This design was run with a modified .lib file in place of the original IHP SG13G2 PDK's. Gate delays, capacitances and power were changed (see the excerpt below), so these are not the results of the original IHP SG13G2. The PDK's .lef, .gds and wire RC files are unchanged.

$ cat src/rtl/alu_op_sequencer.sv
// Debounced button sequencer for the 4-bit board ALU; optional auto mode under `ALU_CTRL_AUTO_EN.
// Latency: start pulse to result_valid is EXEC_LAT+2 cycles; starts while busy are dropped, never queued.
module alu_op_sequencer #(
   parameter int DEBOUNCE_CYC = 16,
   parameter int EXEC_LAT     = 1,
   parameter int AUTO_PERIOD  = 64
) (
   input  logic        clk,
   input  logic        rst,
   input  logic [4:0]  btn,
   input  logic [7:0]  sw,
   output logic [3:0]  alu_a,
   output logic [3:0]  alu_b,
   output logic [2:0]  alu_op,
   input  logic [3:0]  alu_out,
   input  logic [2:0]  alu_flags,
   output logic [3:0]  result,
   output logic [2:0]  flags,
   output logic        result_valid,
   output logic        busy,
   output logic        auto_active,
   output logic [15:0] disp_data
);

   localparam int DW = $clog2(DEBOUNCE_CYC + 1);

   typedef enum logic [1:0] {S_IDLE, S_LATCH, S_WAIT, S_CAPTURE} state_t;

   logic [4:0]    sync1_q, sync2_q, lvl_q, press;
   logic [DW-1:0] db_cnt_q [5];
   state_t        state_q;
   logic [3:0]    wait_cnt_q;
   logic [2:0]    op_sel_q, op_sel_d;
   logic [3:0]    alu_a_q, alu_b_q, result_q;
   logic [2:0]    alu_op_q, flags_q;
   logic          result_valid_q, busy_q;
   logic          auto_q, auto_start_q;
   logic          start_go;

   // A press fires on the same edge that accepts the new high level.
   always_comb begin
      for (int i = 0; i < 5; i++)
         press[i] = sync2_q[i] && !lvl_q[i] && (db_cnt_q[i] == DW'(DEBOUNCE_CYC - 1));
   end

   always_ff @(posedge clk or posedge rst) begin
      if (rst) begin
         sync1_q <= '0;
         sync2_q <= '0;
         lvl_q   <= '0;
         for (int i = 0; i < 5; i++) db_cnt_q[i] <= '0;
      end else begin
         sync1_q <= btn;
         sync2_q <= sync1_q;
         for (int i = 0; i < 5; i++) begin
            if (sync2_q[i] != lvl_q[i]) begin
               if (db_cnt_q[i] == DW'(DEBOUNCE_CYC - 1)) begin
                  lvl_q[i]    <= sync2_q[i];
                  db_cnt_q[i] <= '0;
               end else begin
                  db_cnt_q[i] <= db_cnt_q[i] + 1'b1;
               end
            end else begin
               db_cnt_q[i] <= '0;
            end
         end
      end
   end

   always_comb begin
      op_sel_d = op_sel_q;
      if (press[0] && !press[1])
         op_sel_d = op_sel_q + 3'd1;
      else if (press[1] && !press[0])
         op_sel_d = op_sel_q - 3'd1;
      if (auto_start_q && state_q == S_IDLE)
         op_sel_d = op_sel_d + 3'd1;
      start_go = (press[2] || auto_start_q) && (state_q == S_IDLE);
   end

   always_ff @(posedge clk or posedge rst) begin
      if (rst) begin
         state_q        <= S_IDLE;
         wait_cnt_q     <= '0;
         op_sel_q       <= '0;
         alu_a_q        <= '0;
         alu_b_q        <= '0;
         alu_op_q       <= '0;
         result_q       <= '0;
         flags_q        <= '0;
         result_valid_q <= 1'b0;
         busy_q         <= 1'b0;
      end else if (press[4]) begin
         // Clear aborts everything but leaves the ALU operands untouched.
         state_q        <= S_IDLE;
         wait_cnt_q     <= '0;
         op_sel_q       <= '0;
         result_q       <= '0;
         flags_q        <= '0;
         result_valid_q <= 1'b0;
         busy_q         <= 1'b0;
      end else begin
         op_sel_q <= op_sel_d;
         case (state_q)
            S_IDLE: begin
               if (start_go) begin
                  state_q <= S_LATCH;
                  busy_q  <= 1'b1;
               end
            end
            S_LATCH: begin
               alu_a_q        <= sw[7:4];
               alu_b_q        <= sw[3:0];
               alu_op_q       <= op_sel_q;
               result_valid_q <= 1'b0;
               wait_cnt_q     <= '0;
               state_q        <= S_WAIT;
            end
            S_WAIT: begin
               if (wait_cnt_q == 4'(EXEC_LAT - 1))
                  state_q <= S_CAPTURE;
               else
                  wait_cnt_q <= wait_cnt_q + 4'd1;
            end
            default: begin
               result_q       <= alu_out;
               flags_q        <= alu_flags;
               result_valid_q <= 1'b1;
               busy_q         <= 1'b0;
               state_q        <= S_IDLE;
            end
         endcase
      end
   end

`ifdef ALU_CTRL_AUTO_EN
   localparam int AW = $clog2(AUTO_PERIOD + 1);
   logic [AW-1:0] auto_cnt_q;

   // The period counter only runs over uninterrupted IDLE stretches.
   always_ff @(posedge clk or posedge rst) begin
      if (rst) begin
         auto_q       <= 1'b0;
         auto_cnt_q   <= '0;
         auto_start_q <= 1'b0;
      end else if (press[4]) begin
         auto_q       <= 1'b0;
         auto_cnt_q   <= '0;
         auto_start_q <= 1'b0;
      end else begin
         if (press[3]) auto_q <= !auto_q;
         if (!auto_q || state_q != S_IDLE || auto_start_q) begin
            auto_cnt_q   <= '0;
            auto_start_q <= 1'b0;
         end else if (auto_cnt_q == AW'(AUTO_PERIOD - 1)) begin
            auto_cnt_q   <= '0;
            auto_start_q <= 1'b1;
         end else begin
            auto_cnt_q <= auto_cnt_q + 1'b1;
         end
      end
   end
`else
   localparam int AUTO_PERIOD_UNUSED = AUTO_PERIOD;
   logic auto_btn_unused;
   assign auto_btn_unused = press[3];
   assign auto_q          = 1'b0;
   assign auto_start_q    = 1'b0;
`endif

   assign alu_a        = alu_a_q;
   assign alu_b        = alu_b_q;
   assign alu_op       = alu_op_q;
   assign result       = result_q;
   assign flags        = flags_q;
   assign result_valid = result_valid_q;
   assign busy         = busy_q;
   assign auto_active  = auto_q;
   assign disp_data    = {1'b0, op_sel_q, alu_a_q, alu_b_q, result_q};

endmodule

$ cat config.mk
export PLATFORM = ihp-sg13g2
export DESIGN_NAME = alu_op_sequencer
export DESIGN_NICKNAME = d
export VERILOG_FILES = /design/src/rtl/alu_op_sequencer.sv
export SDC_FILE = /design/constraint.sdc
export NUM_CORES = 1
export LEC_CHECK = 0
export BUFFER_PORTS_ARGS = -buffer_cell sg13g2_buf_2
export CAP_MARGIN = 0
export CORE_MARGIN = 18
export CORE_UTILIZATION = 40
export DETAILED_ROUTE_END_ITERATION = 16
export HOLD_SLACK_MARGIN = 0.1
export LIB_FILES = /design/modified/sg13g2_stdcell_typ_1p20V_25C.lib
export PLACE_DENSITY_LB_ADDON = 0.3
export SLEW_MARGIN = 40
export SYNTH_ARGS = -nofsm -noshare
export SYNTH_HDL_FRONTEND = slang
export SYNTH_SLANG_ARGS = --single-unit
$ cat constraint.sdc
create_clock -name clk -period 1.9 [get_ports clk]
set_input_delay 0.095 -clock clk [delete_from_list [all_inputs] [get_ports clk]]
set_output_delay 0.095 -clock clk [all_outputs]
set_load 0.1 [all_outputs]
$ cat ihp-sg13g2_excerpts/config.mk
# Excerpt of ihp-sg13g2/config.mk
# The design's config.mk overrides what is set with ?=.
export DONT_USE_CELLS += \
sg13g2_lgcp_1 \
sg13g2_sighold \
sg13g2_slgcp_1 \
sg13g2_dfrbp_2
export IO_PLACER_V ?= Metal2
export IO_PLACER_H ?= Metal3
export MIN_ROUTING_LAYER    ?= Metal2
export MAX_ROUTING_LAYER    ?= Metal5
$ cat ihp-sg13g2_excerpts/tech.lef
# Excerpt of ihp-sg13g2/lef/sg13g2_tech.lef
LAYER Metal1
  TYPE ROUTING ;
  DIRECTION HORIZONTAL ;
  PITCH 0.42 ;
  WIDTH 0.16 ;
END Metal1
LAYER Metal2
  TYPE ROUTING ;
  DIRECTION VERTICAL ;
  PITCH 0.48 ;
  WIDTH 0.20 ;
END Metal2
LAYER Metal3
  TYPE ROUTING ;
  DIRECTION HORIZONTAL ;
  PITCH 0.42 ;
  WIDTH 0.20 ;
END Metal3
LAYER Metal4
  TYPE ROUTING ;
  DIRECTION VERTICAL ;
  PITCH 0.48 ;
  WIDTH 0.20 ;
END Metal4
LAYER Metal5
  TYPE ROUTING ;
  DIRECTION HORIZONTAL ;
  PITCH 0.42 ;
  WIDTH 0.20 ;
END Metal5
# Excerpt of ihp-sg13g2/lef/sg13g2_stdcell.lef
SITE CoreSite
  CLASS CORE ;
  SIZE 0.48 BY 3.78 ;
END CoreSite
$ cat ihp-sg13g2_excerpts/setRC.tcl
# Excerpt of ihp-sg13g2/setRC.tcl
# Resistance in kohm and capacitance in pF, per um of wire. Final timing uses extracted values instead.
set_layer_rc -layer Metal2 -resistance 2.53519E-03 -capacitance 1.69121E-04
set_layer_rc -layer Metal3 -resistance 1.54329E-03 -capacitance 1.82832E-04
set_layer_rc -layer Metal4 -resistance 6.31424E-04 -capacitance 1.66454E-04
set_layer_rc -layer Metal5 -resistance 6.84051E-04 -capacitance 8.57431E-05
set_wire_rc -signal -resistance 2.07259E-03 -capacitance 1.73072E-04
set_wire_rc -clock -resistance 2.48603E-03 -capacitance 1.44812E-04
$ cat ihp-sg13g2_excerpts/modified/cells.lib
/* Modified .lib (not the original IHP SG13G2 values) */
/* An excerpt, not the whole library; the values are the modified ones that the flow read. It holds,
   for a selection of cell families, the type with the most instances after synthesis (run 1). It
   also covers part of the worst setup path after layout (run 1). Delay tables are given for some
   arcs of that path, cut to the rows and columns near its slews and loads. Further tables are
   examples, with their first few index points only. Everything else is left out. */
/* /design/modified/sg13g2_stdcell_typ_1p20V_25C.lib (modified) */
library (sg13g2_stdcell_typ_1p20V_25C) {
  delay_model : table_lookup;
  capacitive_load_unit (1,pf);
  leakage_power_unit : "1pW";
  time_unit : "1ns";
  voltage_unit : "1V";
  nom_voltage : 1.2;
  power_lut_template (POWER_7x7ds1) {
    variable_1 : input_transition_time;
    variable_2 : total_output_net_capacitance;
  }
  lu_table_template (TIMING_DELAY_7x7ds1) {
    variable_1 : input_net_transition;
    variable_2 : total_output_net_capacitance;
  }
  power_lut_template (passive_POWER_7x1ds1) {
    variable_1 : input_transition_time;
  }
  cell (sg13g2_a21oi_1) {
    area : 9.072;
    cell_leakage_power : 121.346;
    pin (Y) {
      direction : "output";
      function : "!((A1*A2)+B1)";
      max_capacitance : 0.3;
      timing () {
        related_pin : "A1";
        timing_sense : negative_unate;
        timing_type : combinational;
        cell_rise (TIMING_DELAY_7x7ds1) {
          index_1 ("0.0186, 0.0966, 0.174");
          index_2 ("0.001, 0.0234, 0.039");
          values ( \
            "0.0328371, 0.125092, 0.188115", \
            "0.0508535, 0.147813, 0.211133", \
            "0.0607156, 0.166916, 0.231042" \
          );
        }
      }
    }
    pin (A1) {
      direction : "input";
      capacitance : 0.0037674;
      rise_capacitance : 0.0037324;
      fall_capacitance : 0.0038024;
    }
    pin (A2) {
      direction : "input";
      capacitance : 0.00381186;
      rise_capacitance : 0.00386977;
      fall_capacitance : 0.00375395;
    }
    pin (B1) {
      direction : "input";
      capacitance : 0.00359786;
      rise_capacitance : 0.003686;
      fall_capacitance : 0.00350974;
    }
  }
  cell (sg13g2_and2_1) {
    area : 9.072;
    cell_leakage_power : 71.5572;
    pin (X) {
      direction : "output";
      function : "(A*B)";
      max_capacitance : 0.3;
      timing () {
        related_pin : "A";
        timing_sense : positive_unate;
        timing_type : combinational;
        cell_rise (TIMING_DELAY_7x7ds1) {
          index_1 ("0.0186, 0.0966, 0.174");
          index_2 ("0.001, 0.0234, 0.039");
          values ( \
            "0.0609937, 0.124275, 0.164482", \
            "0.0906082, 0.154785, 0.194922", \
            "0.110042, 0.174979, 0.215324" \
          );
        }
      }
    }
    pin (A) {
      direction : "input";
      capacitance : 0.00251713;
      rise_capacitance : 0.00251893;
      fall_capacitance : 0.00251533;
    }
    pin (B) {
      direction : "input";
      capacitance : 0.00251076;
      rise_capacitance : 0.0025636;
      fall_capacitance : 0.00245791;
    }
  }
  cell (sg13g2_buf_1) {
    area : 7.2576;
    cell_leakage_power : 81.6346;
    pin (X) {
      direction : "output";
      function : "A";
      max_capacitance : 0.3;
      timing () {
        related_pin : "A";
        timing_sense : positive_unate;
        timing_type : combinational;
        cell_rise (TIMING_DELAY_7x7ds1) {
          index_1 ("0.174, 0.3294");
          index_2 ("0.0234, 0.039, 0.0648");
          values ( \
            "0.216889, 0.272216, 0.363574", \
            "0.257434, 0.312656, 0.403602" \
          );
        }
      }
    }
    pin (A) {
      direction : "input";
      capacitance : 0.00289714;
      rise_capacitance : 0.00293469;
      fall_capacitance : 0.00285958;
    }
  }
  cell (sg13g2_dfrbpq_1) {
    area : 48.9888;
    cell_leakage_power : 500.306;
    pin (Q) {
      direction : "output";
      function : "IQ";
      max_capacitance : 0.3;
      timing () {
        related_pin : "CLK";
        timing_sense : non_unate;
        timing_type : rising_edge;
        cell_rise (TIMING_DELAY_7x7ds1) {
          index_1 ("0.0186, 0.0966");
          index_2 ("0.0234, 0.039, 0.0648");
          values ( \
            "0.241496, 0.28871, 0.367049", \
            "0.283075, 0.330416, 0.408364" \
          );
        }
      }
    }
    pin (CLK) {
      direction : "input";
      capacitance : 0.0034898;
      rise_capacitance : 0.00374138;
      fall_capacitance : 0.00319628;
      internal_power () {
        rise_power (passive_POWER_7x1ds1) {
          index_1 ("0.0186, 0.0966, 0.174");
          values ( \
            "0.00961072, 0.00927463, 0.0092976" \
          );
        }
      }
    }
    pin (D) {
      direction : "input";
      capacitance : 0.00178872;
      rise_capacitance : 0.00177601;
      fall_capacitance : 0.00180145;
    }
    pin (RESET_B) {
      direction : "input";
      capacitance : 0.00640919;
      rise_capacitance : 0.0064217;
      fall_capacitance : 0.00639876;
    }
    ff (IQ,IQN) {
      clear : "RESET_B'";
      clocked_on : "CLK";
      next_state : "D";
    }
  }
  cell (sg13g2_inv_1) {
    area : 5.4432;
    cell_leakage_power : 49.7725;
    pin (Y) {
      direction : "output";
      function : "!(A)";
      max_capacitance : 0.3;
      timing () {
        related_pin : "A";
        timing_sense : negative_unate;
        timing_type : combinational;
        cell_rise (TIMING_DELAY_7x7ds1) {
          index_1 ("0.0186, 0.0966, 0.174");
          index_2 ("0.001, 0.0234, 0.039");
          values ( \
            "0.0259115, 0.10697, 0.161453", \
            "0.0501901, 0.160498, 0.217151", \
            "0.0623187, 0.202898, 0.266159" \
          );
        }
      }
    }
    pin (A) {
      direction : "input";
      capacitance : 0.00392841;
      rise_capacitance : 0.0039993;
      fall_capacitance : 0.00385752;
    }
  }
  cell (sg13g2_mux2_1) {
    area : 18.144;
    cell_leakage_power : 160.12;
    pin (X) {
      direction : "output";
      function : "(!S*A0)+(S*A1)";
      max_capacitance : 0.3;
      timing () {
        related_pin : "A0";
        timing_sense : positive_unate;
        timing_type : combinational;
        cell_rise (TIMING_DELAY_7x7ds1) {
          index_1 ("0.0186, 0.0966");
          index_2 ("0.001, 0.0234");
          values ( \
            "0.06221, 0.117818", \
            "0.0901744, 0.146045" \
          );
        }
      }
      internal_power () {
        related_pin : "S";
        rise_power (POWER_7x7ds1) {
          index_1 ("0.0186, 0.0966");
          index_2 ("0.001, 0.0234");
          values ( \
            "0.00780602, 0.00813334", \
            "0.00772747, 0.00803819" \
          );
        }
      }
    }
    pin (A0) {
      direction : "input";
      capacitance : 0.00283616;
      rise_capacitance : 0.00287947;
      fall_capacitance : 0.00279284;
    }
    pin (A1) {
      direction : "input";
      capacitance : 0.0029423;
      rise_capacitance : 0.00298544;
      fall_capacitance : 0.00289917;
    }
    pin (S) {
      direction : "input";
      capacitance : 0.00515132;
      rise_capacitance : 0.00519852;
      fall_capacitance : 0.00510411;
    }
  }
  cell (sg13g2_nand2_1) {
    area : 7.2576;
    cell_leakage_power : 63.3716;
    pin (Y) {
      direction : "output";
      function : "!(A*B)";
      max_capacitance : 0.3;
    }
    pin (A) {
      direction : "input";
      capacitance : 0.00265506;
      rise_capacitance : 0.00269343;
      fall_capacitance : 0.00261668;
    }
    pin (B) {
      direction : "input";
      capacitance : 0.00273987;
      rise_capacitance : 0.00284835;
      fall_capacitance : 0.00263138;
    }
  }
  cell (sg13g2_nand4_1) {
    area : 10.8864;
    pin (Y) {
      direction : "output";
      function : "!(A*B*C*D)";
      max_capacitance : 0.3;
      timing () {
        related_pin : "B";
        timing_sense : negative_unate;
        timing_type : combinational;
        cell_fall (TIMING_DELAY_7x7ds1) {
          index_1 ("0.0966, 0.174");
          index_2 ("0.001, 0.0234, 0.039");
          values ( \
            "0.0786546, 0.227792, 0.327369", \
            "0.0935842, 0.252392, 0.352701" \
          );
        }
      }
    }
    pin (A) {
      direction : "input";
      capacitance : 0.00264135;
      rise_capacitance : 0.00267027;
      fall_capacitance : 0.00261241;
    }
    pin (B) {
      direction : "input";
      capacitance : 0.00276951;
      rise_capacitance : 0.00285842;
      fall_capacitance : 0.00268059;
    }
    pin (C) {
      direction : "input";
      capacitance : 0.00278674;
      rise_capacitance : 0.00288735;
      fall_capacitance : 0.00268614;
    }
    pin (D) {
      direction : "input";
      capacitance : 0.00275939;
      rise_capacitance : 0.00287157;
      fall_capacitance : 0.00264723;
    }
  }
  cell (sg13g2_nor2_1) {
    area : 7.2576;
    cell_leakage_power : 79.6066;
    pin (Y) {
      direction : "output";
      function : "!(A+B)";
      max_capacitance : 0.3;
      timing () {
        related_pin : "A";
        timing_sense : negative_unate;
        timing_type : combinational;
        cell_fall (TIMING_DELAY_7x7ds1) {
          index_1 ("0.174, 0.3294, 0.6408");
          index_2 ("0.001, 0.0234");
          values ( \
            "0.0764898, 0.182442", \
            "0.0996944, 0.243857", \
            "0.131015, 0.33417" \
          );
        }
      }
      internal_power () {
        related_pin : "B";
        rise_power (POWER_7x7ds1) {
          index_1 ("0.0186, 0.0966");
          index_2 ("0.001, 0.0234");
          values ( \
            "0.00279114, 0.00331319", \
            "0.0026869, 0.0029967" \
          );
        }
      }
    }
    pin (A) {
      direction : "input";
      capacitance : 0.00374004;
      rise_capacitance : 0.00370498;
      fall_capacitance : 0.00377509;
    }
    pin (B) {
      direction : "input";
      capacitance : 0.00359044;
      rise_capacitance : 0.00368111;
      fall_capacitance : 0.00349977;
    }
  }
  cell (sg13g2_nor4_2) {
    area : 21.7728;
    pin (Y) {
      direction : "output";
      function : "!(A+B+C+D)";
      max_capacitance : 0.6;
      timing () {
        related_pin : "D";
        timing_sense : negative_unate;
        timing_type : combinational;
        cell_rise (TIMING_DELAY_7x7ds1) {
          index_1 ("0.0186, 0.0966, 0.174, 0.3294");
          index_2 ("0.001, 0.0468, 0.078");
          values ( \
            "0.0716058, 0.390901, 0.603319", \
            "0.0995178, 0.420361, 0.633599", \
            "0.120071, 0.451761, 0.664793", \
            "0.14882, 0.517948, 0.732245" \
          );
        }
      }
    }
    pin (A) {
      direction : "input";
      capacitance : 0.00708342;
      rise_capacitance : 0.00700159;
      fall_capacitance : 0.00716524;
    }
    pin (B) {
      direction : "input";
      capacitance : 0.00703211;
      rise_capacitance : 0.00701077;
      fall_capacitance : 0.00705344;
    }
    pin (C) {
      direction : "input";
      capacitance : 0.00697663;
      rise_capacitance : 0.00701118;
      fall_capacitance : 0.00694208;
    }
    pin (D) {
      direction : "input";
      capacitance : 0.00680678;
      rise_capacitance : 0.00703398;
      fall_capacitance : 0.00657959;
    }
  }
  cell (sg13g2_o21ai_1) {
    area : 9.072;
    cell_leakage_power : 91.1808;
    pin (Y) {
      direction : "output";
      function : "!((A1+A2)*B1)";
      max_capacitance : 0.3;
      timing () {
        related_pin : "A1";
        timing_sense : negative_unate;
        timing_type : combinational;
        cell_rise (TIMING_DELAY_7x7ds1) {
          index_1 ("0.0186, 0.0966, 0.174");
          index_2 ("0.001, 0.0234, 0.039");
          values ( \
            "0.0828835, 0.277297, 0.41042", \
            "0.118232, 0.31748, 0.450953", \
            "0.141216, 0.351869, 0.485831" \
          );
        }
      }
    }
    pin (A1) {
      direction : "input";
      capacitance : 0.00468645;
      rise_capacitance : 0.00481521;
      fall_capacitance : 0.0045577;
    }
    pin (A2) {
      direction : "input";
      capacitance : 0.00464343;
      rise_capacitance : 0.00490328;
      fall_capacitance : 0.00438359;
    }
    pin (B1) {
      direction : "input";
      capacitance : 0.00446139;
      rise_capacitance : 0.00458647;
      fall_capacitance : 0.0043363;
    }
  }
  cell (sg13g2_or4_1) {
    area : 14.5152;
    cell_leakage_power : 65.7778;
    pin (X) {
      direction : "output";
      function : "(A+B+C+D)";
      max_capacitance : 0.3;
      timing () {
        related_pin : "A";
        timing_sense : positive_unate;
        timing_type : combinational;
        cell_rise (TIMING_DELAY_7x7ds1) {
          index_1 ("0.0186, 0.0966, 0.174");
          index_2 ("0.001, 0.0234");
          values ( \
            "0.077007, 0.156398", \
            "0.126118, 0.205335", \
            "0.160055, 0.240679" \
          );
        }
      }
    }
    pin (A) {
      direction : "input";
      capacitance : 0.00258785;
      rise_capacitance : 0.00260102;
      fall_capacitance : 0.00257468;
    }
    pin (B) {
      direction : "input";
      capacitance : 0.00249715;
      rise_capacitance : 0.00253225;
      fall_capacitance : 0.00246206;
    }
    pin (C) {
      direction : "input";
      capacitance : 0.00246439;
      rise_capacitance : 0.00251537;
      fall_capacitance : 0.00241342;
    }
    pin (D) {
      direction : "input";
      capacitance : 0.00238229;
      rise_capacitance : 0.00248657;
      fall_capacitance : 0.00227801;
    }
  }
  cell (sg13g2_tielo) {
    area : 7.2576;
    cell_leakage_power : 40.4936;
    pin (L_LO) {
      direction : "output";
      function : "0";
    }
  }
  cell (sg13g2_xnor2_1) {
    area : 14.5152;
    cell_leakage_power : 186.976;
    pin (Y) {
      direction : "output";
      function : "!(A^B)";
      max_capacitance : 0.3;
      timing () {
        related_pin : "A";
        timing_sense : non_unate;
        timing_type : combinational;
        cell_rise (TIMING_DELAY_7x7ds1) {
          index_1 ("0.0186, 0.0966, 0.174");
          index_2 ("0.001, 0.0234, 0.039");
          values ( \
            "0.0505884, 0.173366, 0.257003", \
            "0.0762022, 0.203282, 0.287257", \
            "0.0921139, 0.229121, 0.313822" \
          );
        }
      }
    }
    pin (A) {
      direction : "input";
      capacitance : 0.00685858;
      rise_capacitance : 0.00689908;
      fall_capacitance : 0.00681809;
    }
    pin (B) {
      direction : "input";
      capacitance : 0.00620774;
      rise_capacitance : 0.00623372;
      fall_capacitance : 0.00618175;
    }
  }
}
Results with the modified .lib:
# After elaboration in Yosys (flattened, before gate mapping)
# Index checks and enable logic that the tools add are counted.
# classes
bitwise	1
eq_ne	16
add_sub_neg	7
n_mux	27
n_reduce_logical	32
# ops
op	n
2-to-1 mux 5 bit	8
adder 5 x 1 -> 5 bit, second input constant	4
equality test 5 x 4 -> 1 bit, second input constant	4
2-to-1 mux 4 bit	4
AND reduction 2 bit	8
2-to-1 mux 3 bit	5
logical AND 1 bit	11
!= test 3 bit, second input constant	3
one-hot mux 4 bit (2 select lines)	1
logical NOT 1 bit	6
2-to-1 mux 2 bit	3
!= test 2 x 1 -> 1 bit, second input constant	3
one-hot mux 2 bit (3 select lines)	1
nonzero test 3 bit	2
adder 4 x 1 -> 4 bit, second input constant	1
logical NOT 4 bit	1
!= test 1 bit	4
one-hot mux 1 bit (2 select lines)	2
OR reduction 2 bit	2
adder 3 x 1 -> 3 bit, second input constant	1
2-to-1 mux 1 bit	3
OR reduction 3 bit	1
subtractor 3 x 1 -> 3 bit, second input constant	1
equality test 2 x 1 -> 1 bit, second input constant	1
3 further kinds	3
# word_totals
output_inout_bits	37
reg_bits	63
inputBits	22
elab_cells	103

# Logic depth before layout (Yosys ltp)
# Gate-level depths: netlist (run 1).
# logic_depth
depth_word	8
ltp_mapped	5
mapped_depth_nobuf	5

# Least setup slack after synthesis (run 1)
# Ideal clock, no wire load.
# synth_timing
path_kind	register -> register
from	register db_cnt_q[0] in the netlist's numbering
to	register alu_op_q[0] (netlist: alu_op[0])
path_buffers	1
setup_ns	0.133
arrival_time_ns	1.168
path_stages_with_launch	6
slack_ns	0.599
required_time_ns	1.767
period_less_slack_ns	1.301
cell_sequence	dfrbpq_1 nand4_1 nor4_2 nor3_2 buf_4 mux2_1
# synth_between
elab_chain_len	4
# synth_lines
element	line_no	text
start, declared	30	logic [DW-1:0] db_cnt_q [5];
start signal, assigned by index	61	db_cnt_q[i] <= db_cnt_q[i] + 1'b1;
equality test 5 x 4 -> 1 bit	43	press[i] = sync2_q[i] && !lvl_q[i] && (db_cnt_q[i] == DW'(DEBOUNCE_CYC - 1));
logical AND 1 bit	43	
inverter 1 bit (no line)	-	
AND reduction 2 bit (no line)	-	
end signal, assigned	114	alu_op_q <= op_sel_q;
end, declared	35	logic [2:0] alu_op_q, flags_q;
# No other way between the ends.
# A chain may end at the register's enable or synchronous reset.

# Final worst setup path (run 1)
# layout_timing
from	register db_cnt_q[0] in the netlist's numbering
to	register busy_q (netlist: busy)
# layout_between
elab_chain_len	4
elab_cells_between_ends	6
cone_classes	eq/ne: 3; mux: 1; reduce/logical: 2
# layout_lines
element	line_no	text
equality test 5 x 4 -> 1 bit (*)	43	
logical AND 1 bit (*)	43	
!= test 3 bit (no line) / != test 2 x 1 -> 1 bit (equally long branches)	-	
AND reduction 2 bit (no line)	-	
end signal, assigned	92	busy_q <= 1'b0;
end signal, assigned	101	busy_q <= 1'b0;
end signal, assigned	108	busy_q <= 1'b1;
end, declared	36	logic result_valid_q, busy_q;
# Every way passes the cells marked *; elsewhere a longest branch is shown, timed or not.

# Use of the excerpt's cells after synthesis (run 1)
# synth_cells_by_type
lib_cell	n	area_um2
dfrbpq_1	61	2988.3
nor2_1	30	217.7
nand2_1	23	166.9
buf_1	17	123.4
mux2_1	16	290.3
xnor2_1	11	159.7
a21oi_1	11	99.8
nand4_1	6	65.3
inv_1	6	32.7
and2_1	5	45.4
o21ai_1	4	36.3
or4_1	2	29.0
nor4_2	1	21.8
tielo	1	7.3
types not in the excerpt (13)	40	446.2
total	234	4730.0

# Slew, load and delay along the final worst setup path (run 1)
# Loads are pin plus wire capacitance. Wire resistance can move a delay away from a plain table lookup.
# layout_launch
path_kind	register -> register
launch_clk_at_ns	0.4816
# layout_arcs
lib_cell	arc	edges	input_wire_delay_ns	input_transition_ns	fanout	output_load_pF	arc_delay_ns
dfrbpq_1	CLK -> Q	rise -> rise	0.0000	0.0461	5	0.0258	0.2634
nand4_1	B -> Y	rise -> fall	0.0002	0.1206	3	0.0142	0.1726
nor4_2	D -> Y	fall -> rise	0.0001	0.1532	2	0.0128	0.1995
buf_1	A -> X	rise -> rise	0.0001	0.2014	7	0.0366	0.2701
buf_1	A -> X	rise -> rise	0.0004	0.1969	8	0.0432	0.2928
nor2_1	A -> Y	rise -> fall	0.0003	0.2305	1	0.0038	0.1000
# layout_path_end
arrival_time_ns	1.7812
required_time_ns	2.2484
slack_ns	0.4672

Results with the modified .lib:
==> results.cfg, run 1 <==
[yosys]
synth_seq_cells = 61
ys_seq_area_share_pct = 63.18
ys_types = 27
synth_area_per_cell_sq_um = 20.21
syn_inst = 234
ys_warn_count = 1
synth_area_sq_mm = 0.004730

[clocking]
cts.path.max_buffers = 2
cts_buffers = 17
insertion_delay_ns = 0.49
cts_tree = done
cts_root_buf = buf_4
htreeDepth = 4
cts_sinks = 61
cts_setup_buffers = 0
path_clk_slew_ns = 0.05

[timing]
maxSlewViolCount = 0
timing.fmax_mhz = 697.9
drv_fanout = 1
worst_pin_slew_ns = 0.5068
fin_crit_sh_pct = 75.41
setup-tns-final_ns = 0
hold_violations = 0
rsz0062_at_grt = no
finalCriticalPeriod_ns = 1.433
finalSetupViolCount = 0
fin_worst_skew_ns = 0.005449
slew-limit-headroom_pct = 79.79

[worst_setup_path]
path_max_fanout = 8
startpoint = db_cnt_q[0]
path_class = reg2reg
cp-start-kind = flip-flop
end_kind = flip-flop
r2r_start = db_cnt_q[0]
arrival_ns = 1.78
required_ns = 2.25

[floorplanning]
initial_core_util_pct = 41.20
die_h_um = 144.7
die-area_sq_mm = 0.02095
tapcell.inserted = 0
io_pins = 59
core_sq_mm = 0.01148
die_w_um = 144.7
num_rows = 28

[cells_and_area]
area_delta_synth_final_pct = 26.35
drive_above_1_share_pct = 23.56
fin_nets = 352
finish.instance_area_sq_mm = 0.005977
fillers = 627
antennaDiodeCount = 0
final_cell_mix = 61 x dfrbpq_1, 58 x buf_2, 30 x nor2_1
layout_commonest_cell = dfrbpq_1

[pwr]
powerDensity_mw_per_mm2 = 781.2
p_leak_nw = 282.0
irDropWorstVdd_mv = 7.862

[route]
post_drt_via_cell_ratio = 5.598
drcViolationCount = 0
metal2_length_um = 4038
drt_pass1_iterations = 4
wl_per_cell_um = 22.98
route.metal3.wl_um = 3558
drtIter0Drc = 90
wl_um = 7605
ant_nets = 0
vias = 1853
wl_metal4_um = 8

[placed_design]
hpwl_um = 5400
placed_cell_area_sq_mm = 0.005242
portBuffers = 55
globalplace.congestion = 0.5286

[flow_run]
maxCapViolCount = 0

[global_routing]
grt_max_degree = 17
antenna_found_initial = 0
grt_pass1_vias = 2008
grt-ovfl-total = 0
grt_pass1_wl_um = 12330
track_usage_pct = 5.198

[min_path]
holdCritStartpoint = btn[4]
min_path_type = in2reg

[run_status]
status = finished with violations
violations = fanout limit
==> area by class of cell <==
cell class	count	area, sq um	share of cell area [%]
sequential	61	2988	50.00
multi-input combinational	147	1555	26.02
timing repair buffer	95	976.1	16.33
clock buffer	17	391.9	6.557
inverter	6	34.47	0.5768
clock inverter	3	16.33	0.2732
tie	2	14.52	0.2429
==> routing by layer <==
layer   track usage [%]  vias to the layer above  part of all wire, %
Metal1                -                     1015                    -
Metal2            12.57                      832                   53
Metal5                0                        -                    0
Metal4                0                        0                 0.11
Metal3            8.685                        6                   47
==> cell families after synthesis <==
kind of cell	Yosys count	synth area share (%)
flip-flops	61	63.18
multiplexers	16	6.138
buffers and inverters	25	3.798
AND/OR/NAND/NOR	91	16.57
other	1	0.1534
AO/OA/AOI/OAI	21	4.331
XOR/XNOR	19	5.831
==> cells in the mapped netlist (all sizes together) <==
cell    instances  share of area, %
nand4           6               1.4
and2            5              0.96
or3             1              0.27
dfrbpq         61                63
nand2b          1              0.19
tielo           1              0.15
nand2          23               3.5
xor2            8               2.5
a22oi           4              0.92
nand3b          1              0.27
a21o            2              0.54
nor4            4               1.2
a21oi          11               2.1
nor3            2              0.54
nand3          10               1.9
o21ai           4              0.77
inv             6              0.69
xnor2          11               3.4
mux2           16               6.1
nor2           30               4.6
or4             2              0.61
nor2b           6               1.2
buf            19               3.1
==> stage by stage <==
| stage | power, mW | setup slack (ns) | cells | utilization, % | hold slack (ns) |
|---|---|---|---|---|---|
| final | 4.669 | 0.4671 | 331 | 52.05 | 0.2032 |
| after global routing | 4.835 | 0.3049 | 331 | 52.05 | 0.1672 |
| after CTS | 4.697 | 0.4197 | 331 | 52.05 | 0.1868 |
| after detailed placement | 3.618 | 0.4468 | 291 | 45.65 | 0.2027 |
| after global placement | 3.606 | 0.4861 | 291 | 45.65 | 0.2025 |
| after floorplan | 3.340 | 0.5987 | 235 | - | 0.1301 |
==> sequential cells by signal, indices dropped and copies added (netlist names) <==
register / count
db_cnt_q: 20
sync2_q: 4
result_valid: 1
wait_cnt_q: 4
lvl_q: 4
alu_op: 3
flags: 3
result: 4
alu_b: 4
state_q: 2
op_sel_q: 3
alu_a: 4
busy: 1
sync1_q: 4
==> worst max-delay path: stages (launching register included) <==
cell,delay (ns)
dfrbpq_1,0.26
nand4_1,0.17
nor4_2,0.20
buf_1,0.27
buf_1,0.29
nor2_1,0.10
==> where the power goes <==
group          internal, mW  switching (mW)
combinational         0.373            1.30
sequential             1.80           0.139
clock                 0.627           0.421
==> path summary, 6_finish.rpt <==
path	slack, ns	depth (start not counted)	end
setup / recovery	0.47	5	busy
hold / removal	0.20	2	sync1_q[4]
setup reg to reg	0.47	5	busy
hold reg to reg	0.22	0	sync2_q[4]
max in group asynchronous	0.88	5	flags[2]
min in group asynchronous	0.55	4	wait_cnt_q[0]
==> repair_timing <==
action	4_1_cts	5_1_grt
resized for setup	0	0
endpoints found under the hold margin	31	0
hold buffers	20	0
Power figures use the tool's default switching activity.
==> run 2: changes to the inputs <==
==> constraint.sdc (replaced) <==
create_clock -name clk -period 1.35 [get_ports clk]
set_input_delay 0.0675 -clock clk [delete_from_list [all_inputs] [get_ports clk]]
set_output_delay 0.0675 -clock clk [all_outputs]
set_load 0.1 [all_outputs]
Results with the modified .lib:
==> run 2 against run 1 <==
Final area rose by 1.0%. Critical endpoint is now wait_cnt_q[0]. The run still ends with fanout limit unresolved. Global-route usage fell by 0.071 points. Die area did not move.
==> results.cfg, run 2 (synthesized netlist as in run 1, its figures left out) <==
[timing]
fin_crit_sh_pct = 91.89
drv_fanout = 1
fin_worst_skew_ns = 0.005020
worst_pin_slew_ns = 0.2843
hold_violations = 0
setup-tns-final_ns = 0
maxSlewViolCount = 0
slew-limit-headroom_pct = 88.66
timing.fmax_mhz = 806.1
finalSetupViolCount = 0
rsz0062_at_grt = no
finalCriticalPeriod_ns = 1.241

[worst_setup_path]
reg2reg_slack_ns = 0.11
required_ns = 1.69
r2r_start = db_cnt_q[2]
cp_cell_sequence = nand4_1, nor4_2, buf_1, buf_2, nor2_1
path_max_fanout = 8
cp-start-kind = flip-flop
end_kind = flip-flop
reg2reg_to = wait_cnt_q[0]
reg2reg_depth = 5
arrival_ns = 1.58
critPathMaxStageDelay_ns = 0.24
path_class = reg2reg
critPathSlowestCell = dfrbpq_1

[flow_run]
maxCapViolCount = 0

[min_path]
timing.hold.worst_endpoint = sync1_q[1]
min_path_cells = 2
holdCritStartpoint = btn[1]
min_path_type = in2reg

[floorplanning]
core_sq_mm = 0.01148
die_h_um = 144.7
initial_core_util_pct = 41.20
die-area_sq_mm = 0.02095
io_pins = 59
die_w_um = 144.7
num_rows = 28
tapcell.inserted = 0

[route]
ant_nets = 0
drcViolationCount = 0
drtIter0Drc = 67
wl_per_cell_um = 22.23
wl_um = 7380
drt_pass1_iterations = 4
post_drt_via_cell_ratio = 5.539
vias = 1839

[cells_and_area]
antennaDiodeCount = 0
top_register = db_cnt_q
layout_commonest_cell = buf_2
largest_register_ffs = 20
final_util_pct = 52.59
final_cell_mix = 62 x buf_2, 61 x dfrbpq_1, 30 x nor2_1
fin_nets = 353
area_delta_synth_final_pct = 27.66
drive_above_1_share_pct = 25.90

[clocking]
path_clk_slew_ns = 0.05
cts_tree = done
cts_setup_buffers = 0
cts.path.max_buffers = 2
cts_sinks = 61
cts_root_buf = buf_4
insertion_delay_ns = 0.48
htreeDepth = 4
cts_buffers = 17

[placed_design]
portBuffers = 55
globalplace.congestion = 0.5335
hpwl_um = 5344

[global_routing]
grt_max_degree = 17
track_usage_pct = 5.127
grt-ovfl-total = 0
grt_pass1_wl_um = 12300
antenna_found_initial = 0
grt_pass1_vias = 1991

[run_status]
violations = fanout limit
status = finished with violations

[pwr]
irDropWorstVdd_mv = 16.52
p_leak_nw = 283.2
powerDensity_mw_per_mm2 = 1090
## run 2: cell count changes in the layout (fill, tap and decap cells not counted)
cell,before,now
buf_1,17,10
buf_8,16,18
buf_2,58,62
buf_4,1,3
## run 2: through the flow
stage          cells  power, mW  worst slack (ns)  hold slack (ns)  area [sq um]
3_5_place_dp     292      5.115            0.1113           0.1797          5302
3_3_place_gp     292      5.095            0.1195           0.1807          5302
5_1_grt          332      6.838          0.003715           0.1536          6038
6_report         332      6.581            0.1094           0.1827          6038
4_1_cts          332      6.630           0.08897           0.1633          6037
2_1_floorplan    235      4.700           0.04869           0.1026          4739
## run 2: area by class of cell
| cell class | instances | area [sq um] |
|---|---|---|
| Inverter | 6 | 34.47 |
| Sequential cell | 61 | 2988 |
| Timing Repair Buffer | 96 | 1038 |
| Tie cell | 2 | 14.52 |
| Clock inverter | 3 | 16.33 |
| Multi-Input combinational cell | 147 | 1555 |
| Fill cell | 608 | 5443 |
| Clock buffer | 17 | 391.9 |
## run 2: worst max path at each step
stage | start | to | slack (ns) | cells after the start
3_5_place_dp | db_cnt_q[2] | wait_cnt_q[3] | 0.11 | 5
4_1_cts | db_cnt_q[2] | wait_cnt_q[0] | 0.09 | 5
5_1_grt | db_cnt_q[2] | wait_cnt_q[0] | 0.004 | 5
3_3_place_gp | state_q[0] | alu_op[0] | 0.12 | 4
6_report | db_cnt_q[2] | wait_cnt_q[0] | 0.11 | 5
2_1_floorplan | db_cnt_q[0] | alu_op[0] | 0.05 | 5
## run 2: what timing repair did
item	in CTS	in global routing
endpoints found under the setup margin	0	1
gates resized for setup	0	1
hold buffers	20	0
hold endpoints to repair	31	0
## run 2: per-layer routing
| layer | routed length, um | track usage, % | share of wire [%] |
|---|---|---|---|
| Metal5 | 0 | 0 | 0 |
| Metal4 | 21 | 0 | 0.28 |
| Metal3 | 3460 | 8.603 | 47 |
| Metal2 | 3898 | 12.35 | 53 |
## run 2: worst max-delay path, delay by kind of cell, from the launching register on
kind / cells / cell delay (ns)
flops: 1 / 0.24
simple gates: 3 / 0.47
buf+inv: 2 / 0.41
## run 2: power by group
group	switching, mW	internal [mW]
logic	1.86	0.542
clock network	0.585	0.880
registers	0.176	2.54
total	2.62	3.96
==> run 3: changes to the inputs <==
--- a/config.mk
+++ b/config.mk
@@ -13,6 +13,7 @@
 export HOLD_SLACK_MARGIN = 0.1
 export LIB_FILES = /design/modified/sg13g2_stdcell_typ_1p20V_25C.lib
 export PLACE_DENSITY_LB_ADDON = 0.3
+export SETUP_SLACK_MARGIN = 0.2
 export SLEW_MARGIN = 40
 export SYNTH_ARGS = -nofsm -noshare
 export SYNTH_HDL_FRONTEND = slang
Results with the modified .lib:
==> run 3 against run 2 <==
The flow still finishes with violations (fanout limit). Die area is the same. Fmax grew 7.8%. Clock-buffer cell count up 12. Critical path depth grew 3. Worst hold slack lost 0.0075 ns. Combinational power grew 6%. Final cell count up 10%. First-iteration DRC count increased by 84%. Routed wire length increased by 13%. Sequential power is essentially flat. Largest power group unchanged. Highest routed layer unchanged.
==> results.cfg, run 3 (synthesized netlist as in run 1, its figures left out) <==
[route]
post_drt_via_cell_ratio = 5.454
ant_nets = 0
vias = 1996
route.metal3.wl_um = 3823
drt_pass1_iterations = 4
wl_um = 8374
drcViolationCount = 0
wl_metal4_um = 52
drtIter0Drc = 123
metal2_length_um = 4498
wl_per_cell_um = 22.88

[global_routing]
grt_pass1_wl_um = 13400
grt_pass1_vias = 2103
track_usage_pct = 5.685
grt-ovfl-total = 0
metal4_usage_pct = 0
antenna_found_initial = 0
grt_use_metal3_pct = 9.113
grt_busiest_layer = Metal2
metal2_usage_pct = 14.25
grt_max_degree = 17

[timing]
worst_pin_slew_ns = 0.3651
finalCriticalPeriod_ns = 1.151
fin_crit_sh_pct = 85.27
fin_worst_skew_ns = 0.007467
slew-limit-headroom_pct = 85.44
rsz0062_at_grt = yes
finalSetupViolCount = 0
drv_fanout = 1
timing.fmax_mhz = 868.7
setup-tns-final_ns = 0
hold_violations = 0
setup_slack_ns = 0.1989
maxSlewViolCount = 0

[worst_setup_path]
path_max_fanout = 3
crit_path_frequent_cell = buf_1
path_delay_family = buffers and inverters
path_class = reg2reg
arrival_ns = 1.52
cp-start-kind = flip-flop
cp_cell_sequence = nand4_1, buf_1, buf_1, buf_1, buf_1, buf_2, nor2_2, mux2_1
critPathSlowestCell = dfrbpq_2
required_ns = 1.71
crit_buf_inv = 5
end_kind = flip-flop
critPathMaxStageDelay_ns = 0.21

[flow_run]
maxCapViolCount = 0

[cells_and_area]
top_register = db_cnt_q
fin_nets = 375
antennaDiodeCount = 0
area_delta_synth_final_pct = 36.33
drive_above_1_share_pct = 29.51
final_cell_mix = 53 x buf_2, 49 x dfrbpq_1, 44 x buf_1
layout_commonest_cell = buf_2
largest_register_ffs = 20

[clocking]
cts_buffers = 17
cts_root_buf = buf_4
cts_tree = done
cts_sinks = 61
insertion_delay_ns = 0.48
path_clk_slew_ns = 0.05
cts.path.max_buffers = 2
htreeDepth = 4

[min_path]
min_path_type = in2reg

[pwr]
p_leak_nw = 268.0
powerDensity_mw_per_mm2 = 1070
irDropWorstVdd_mv = 10.27

[floorplanning]
die_h_um = 144.7
num_rows = 28
die_w_um = 144.7
tapcell.inserted = 0
io_pins = 59
die-area_sq_mm = 0.02095
core_sq_mm = 0.01148
initial_core_util_pct = 41.20

[placed_design]
hpwl_um = 5498
portBuffers = 55
dp_slack_ns = 0.04473
globalplace.congestion = 0.5301

[run_status]
violations = fanout limit
status = finished with violations
[run 3: layout make-up]
cell class,instances,area [sq um]
Fill cell,606,5033
Sequential cell,61,3010
Multi-Input combinational cell,147,1617
Timing Repair Buffer,118,1274
Clock buffer,29,479.0
Inverter,6,38.10
Clock inverter,3,16.33
Tie cell,2,14.52
[run 3: metal layers]
layer	share of wire (%)	vias to the layer above
Metal5	0	-
Metal4	0.62	0
Metal3	46	10
Metal2	54	908
Metal1	-	1078
[run 3: worst paths after layout]
| kind | start | end | slack (ns) | cells past startpoint |
|---|---|---|---|---|
| worst max-delay path | db_cnt_q[17] | lvl_q[1] | 0.20 | 8 |
| worst min-delay path | btn[1] | sync1_q[1] | 0.18 | 2 |
| worst max register to register | db_cnt_q[17] | lvl_q[1] | 0.20 | 8 |
| worst min register to register | sync1_q[1] | sync2_q[1] | 0.22 | 0 |
| max in group asynchronous | rst | flags[0] | 0.46 | 5 |
| min in group asynchronous | rst | db_cnt_q[2] | 0.36 | 3 |
[run 3: power by group]
| group | total [mW] | switching (mW) | internal [mW] |
|---|---|---|---|
| logic | 2.55 | 1.92 | 0.639 |
| clock network | 1.61 | 0.636 | 0.977 |
| registers | 2.73 | 0.190 | 2.54 |
[run 3: stage by stage]
step	instance area [sq um]	power, mW	cells	hold WS (ns)	util, %
after CTS	6316	6.789	365	0.1584	55.01
after detailed placement	5264	5.118	290	0.1789	45.84
after global placement	5264	5.090	290	0.1792	45.84
after global routing	6448	7.159	366	0.1513	56.16
after floorplan	4766	4.709	235	0.1026	-
final	6448	6.901	366	0.1753	56.16
[run 3: what timing repair did]
action / CTS / global route
endpoints found under the hold margin: 28 / 0
pin swaps: 9 / 14
hold buffers: 20 / 0
setup buffers: 23 / 1
gates resized for setup: 18 / 21
endpoints found under the setup margin: 24 / 40
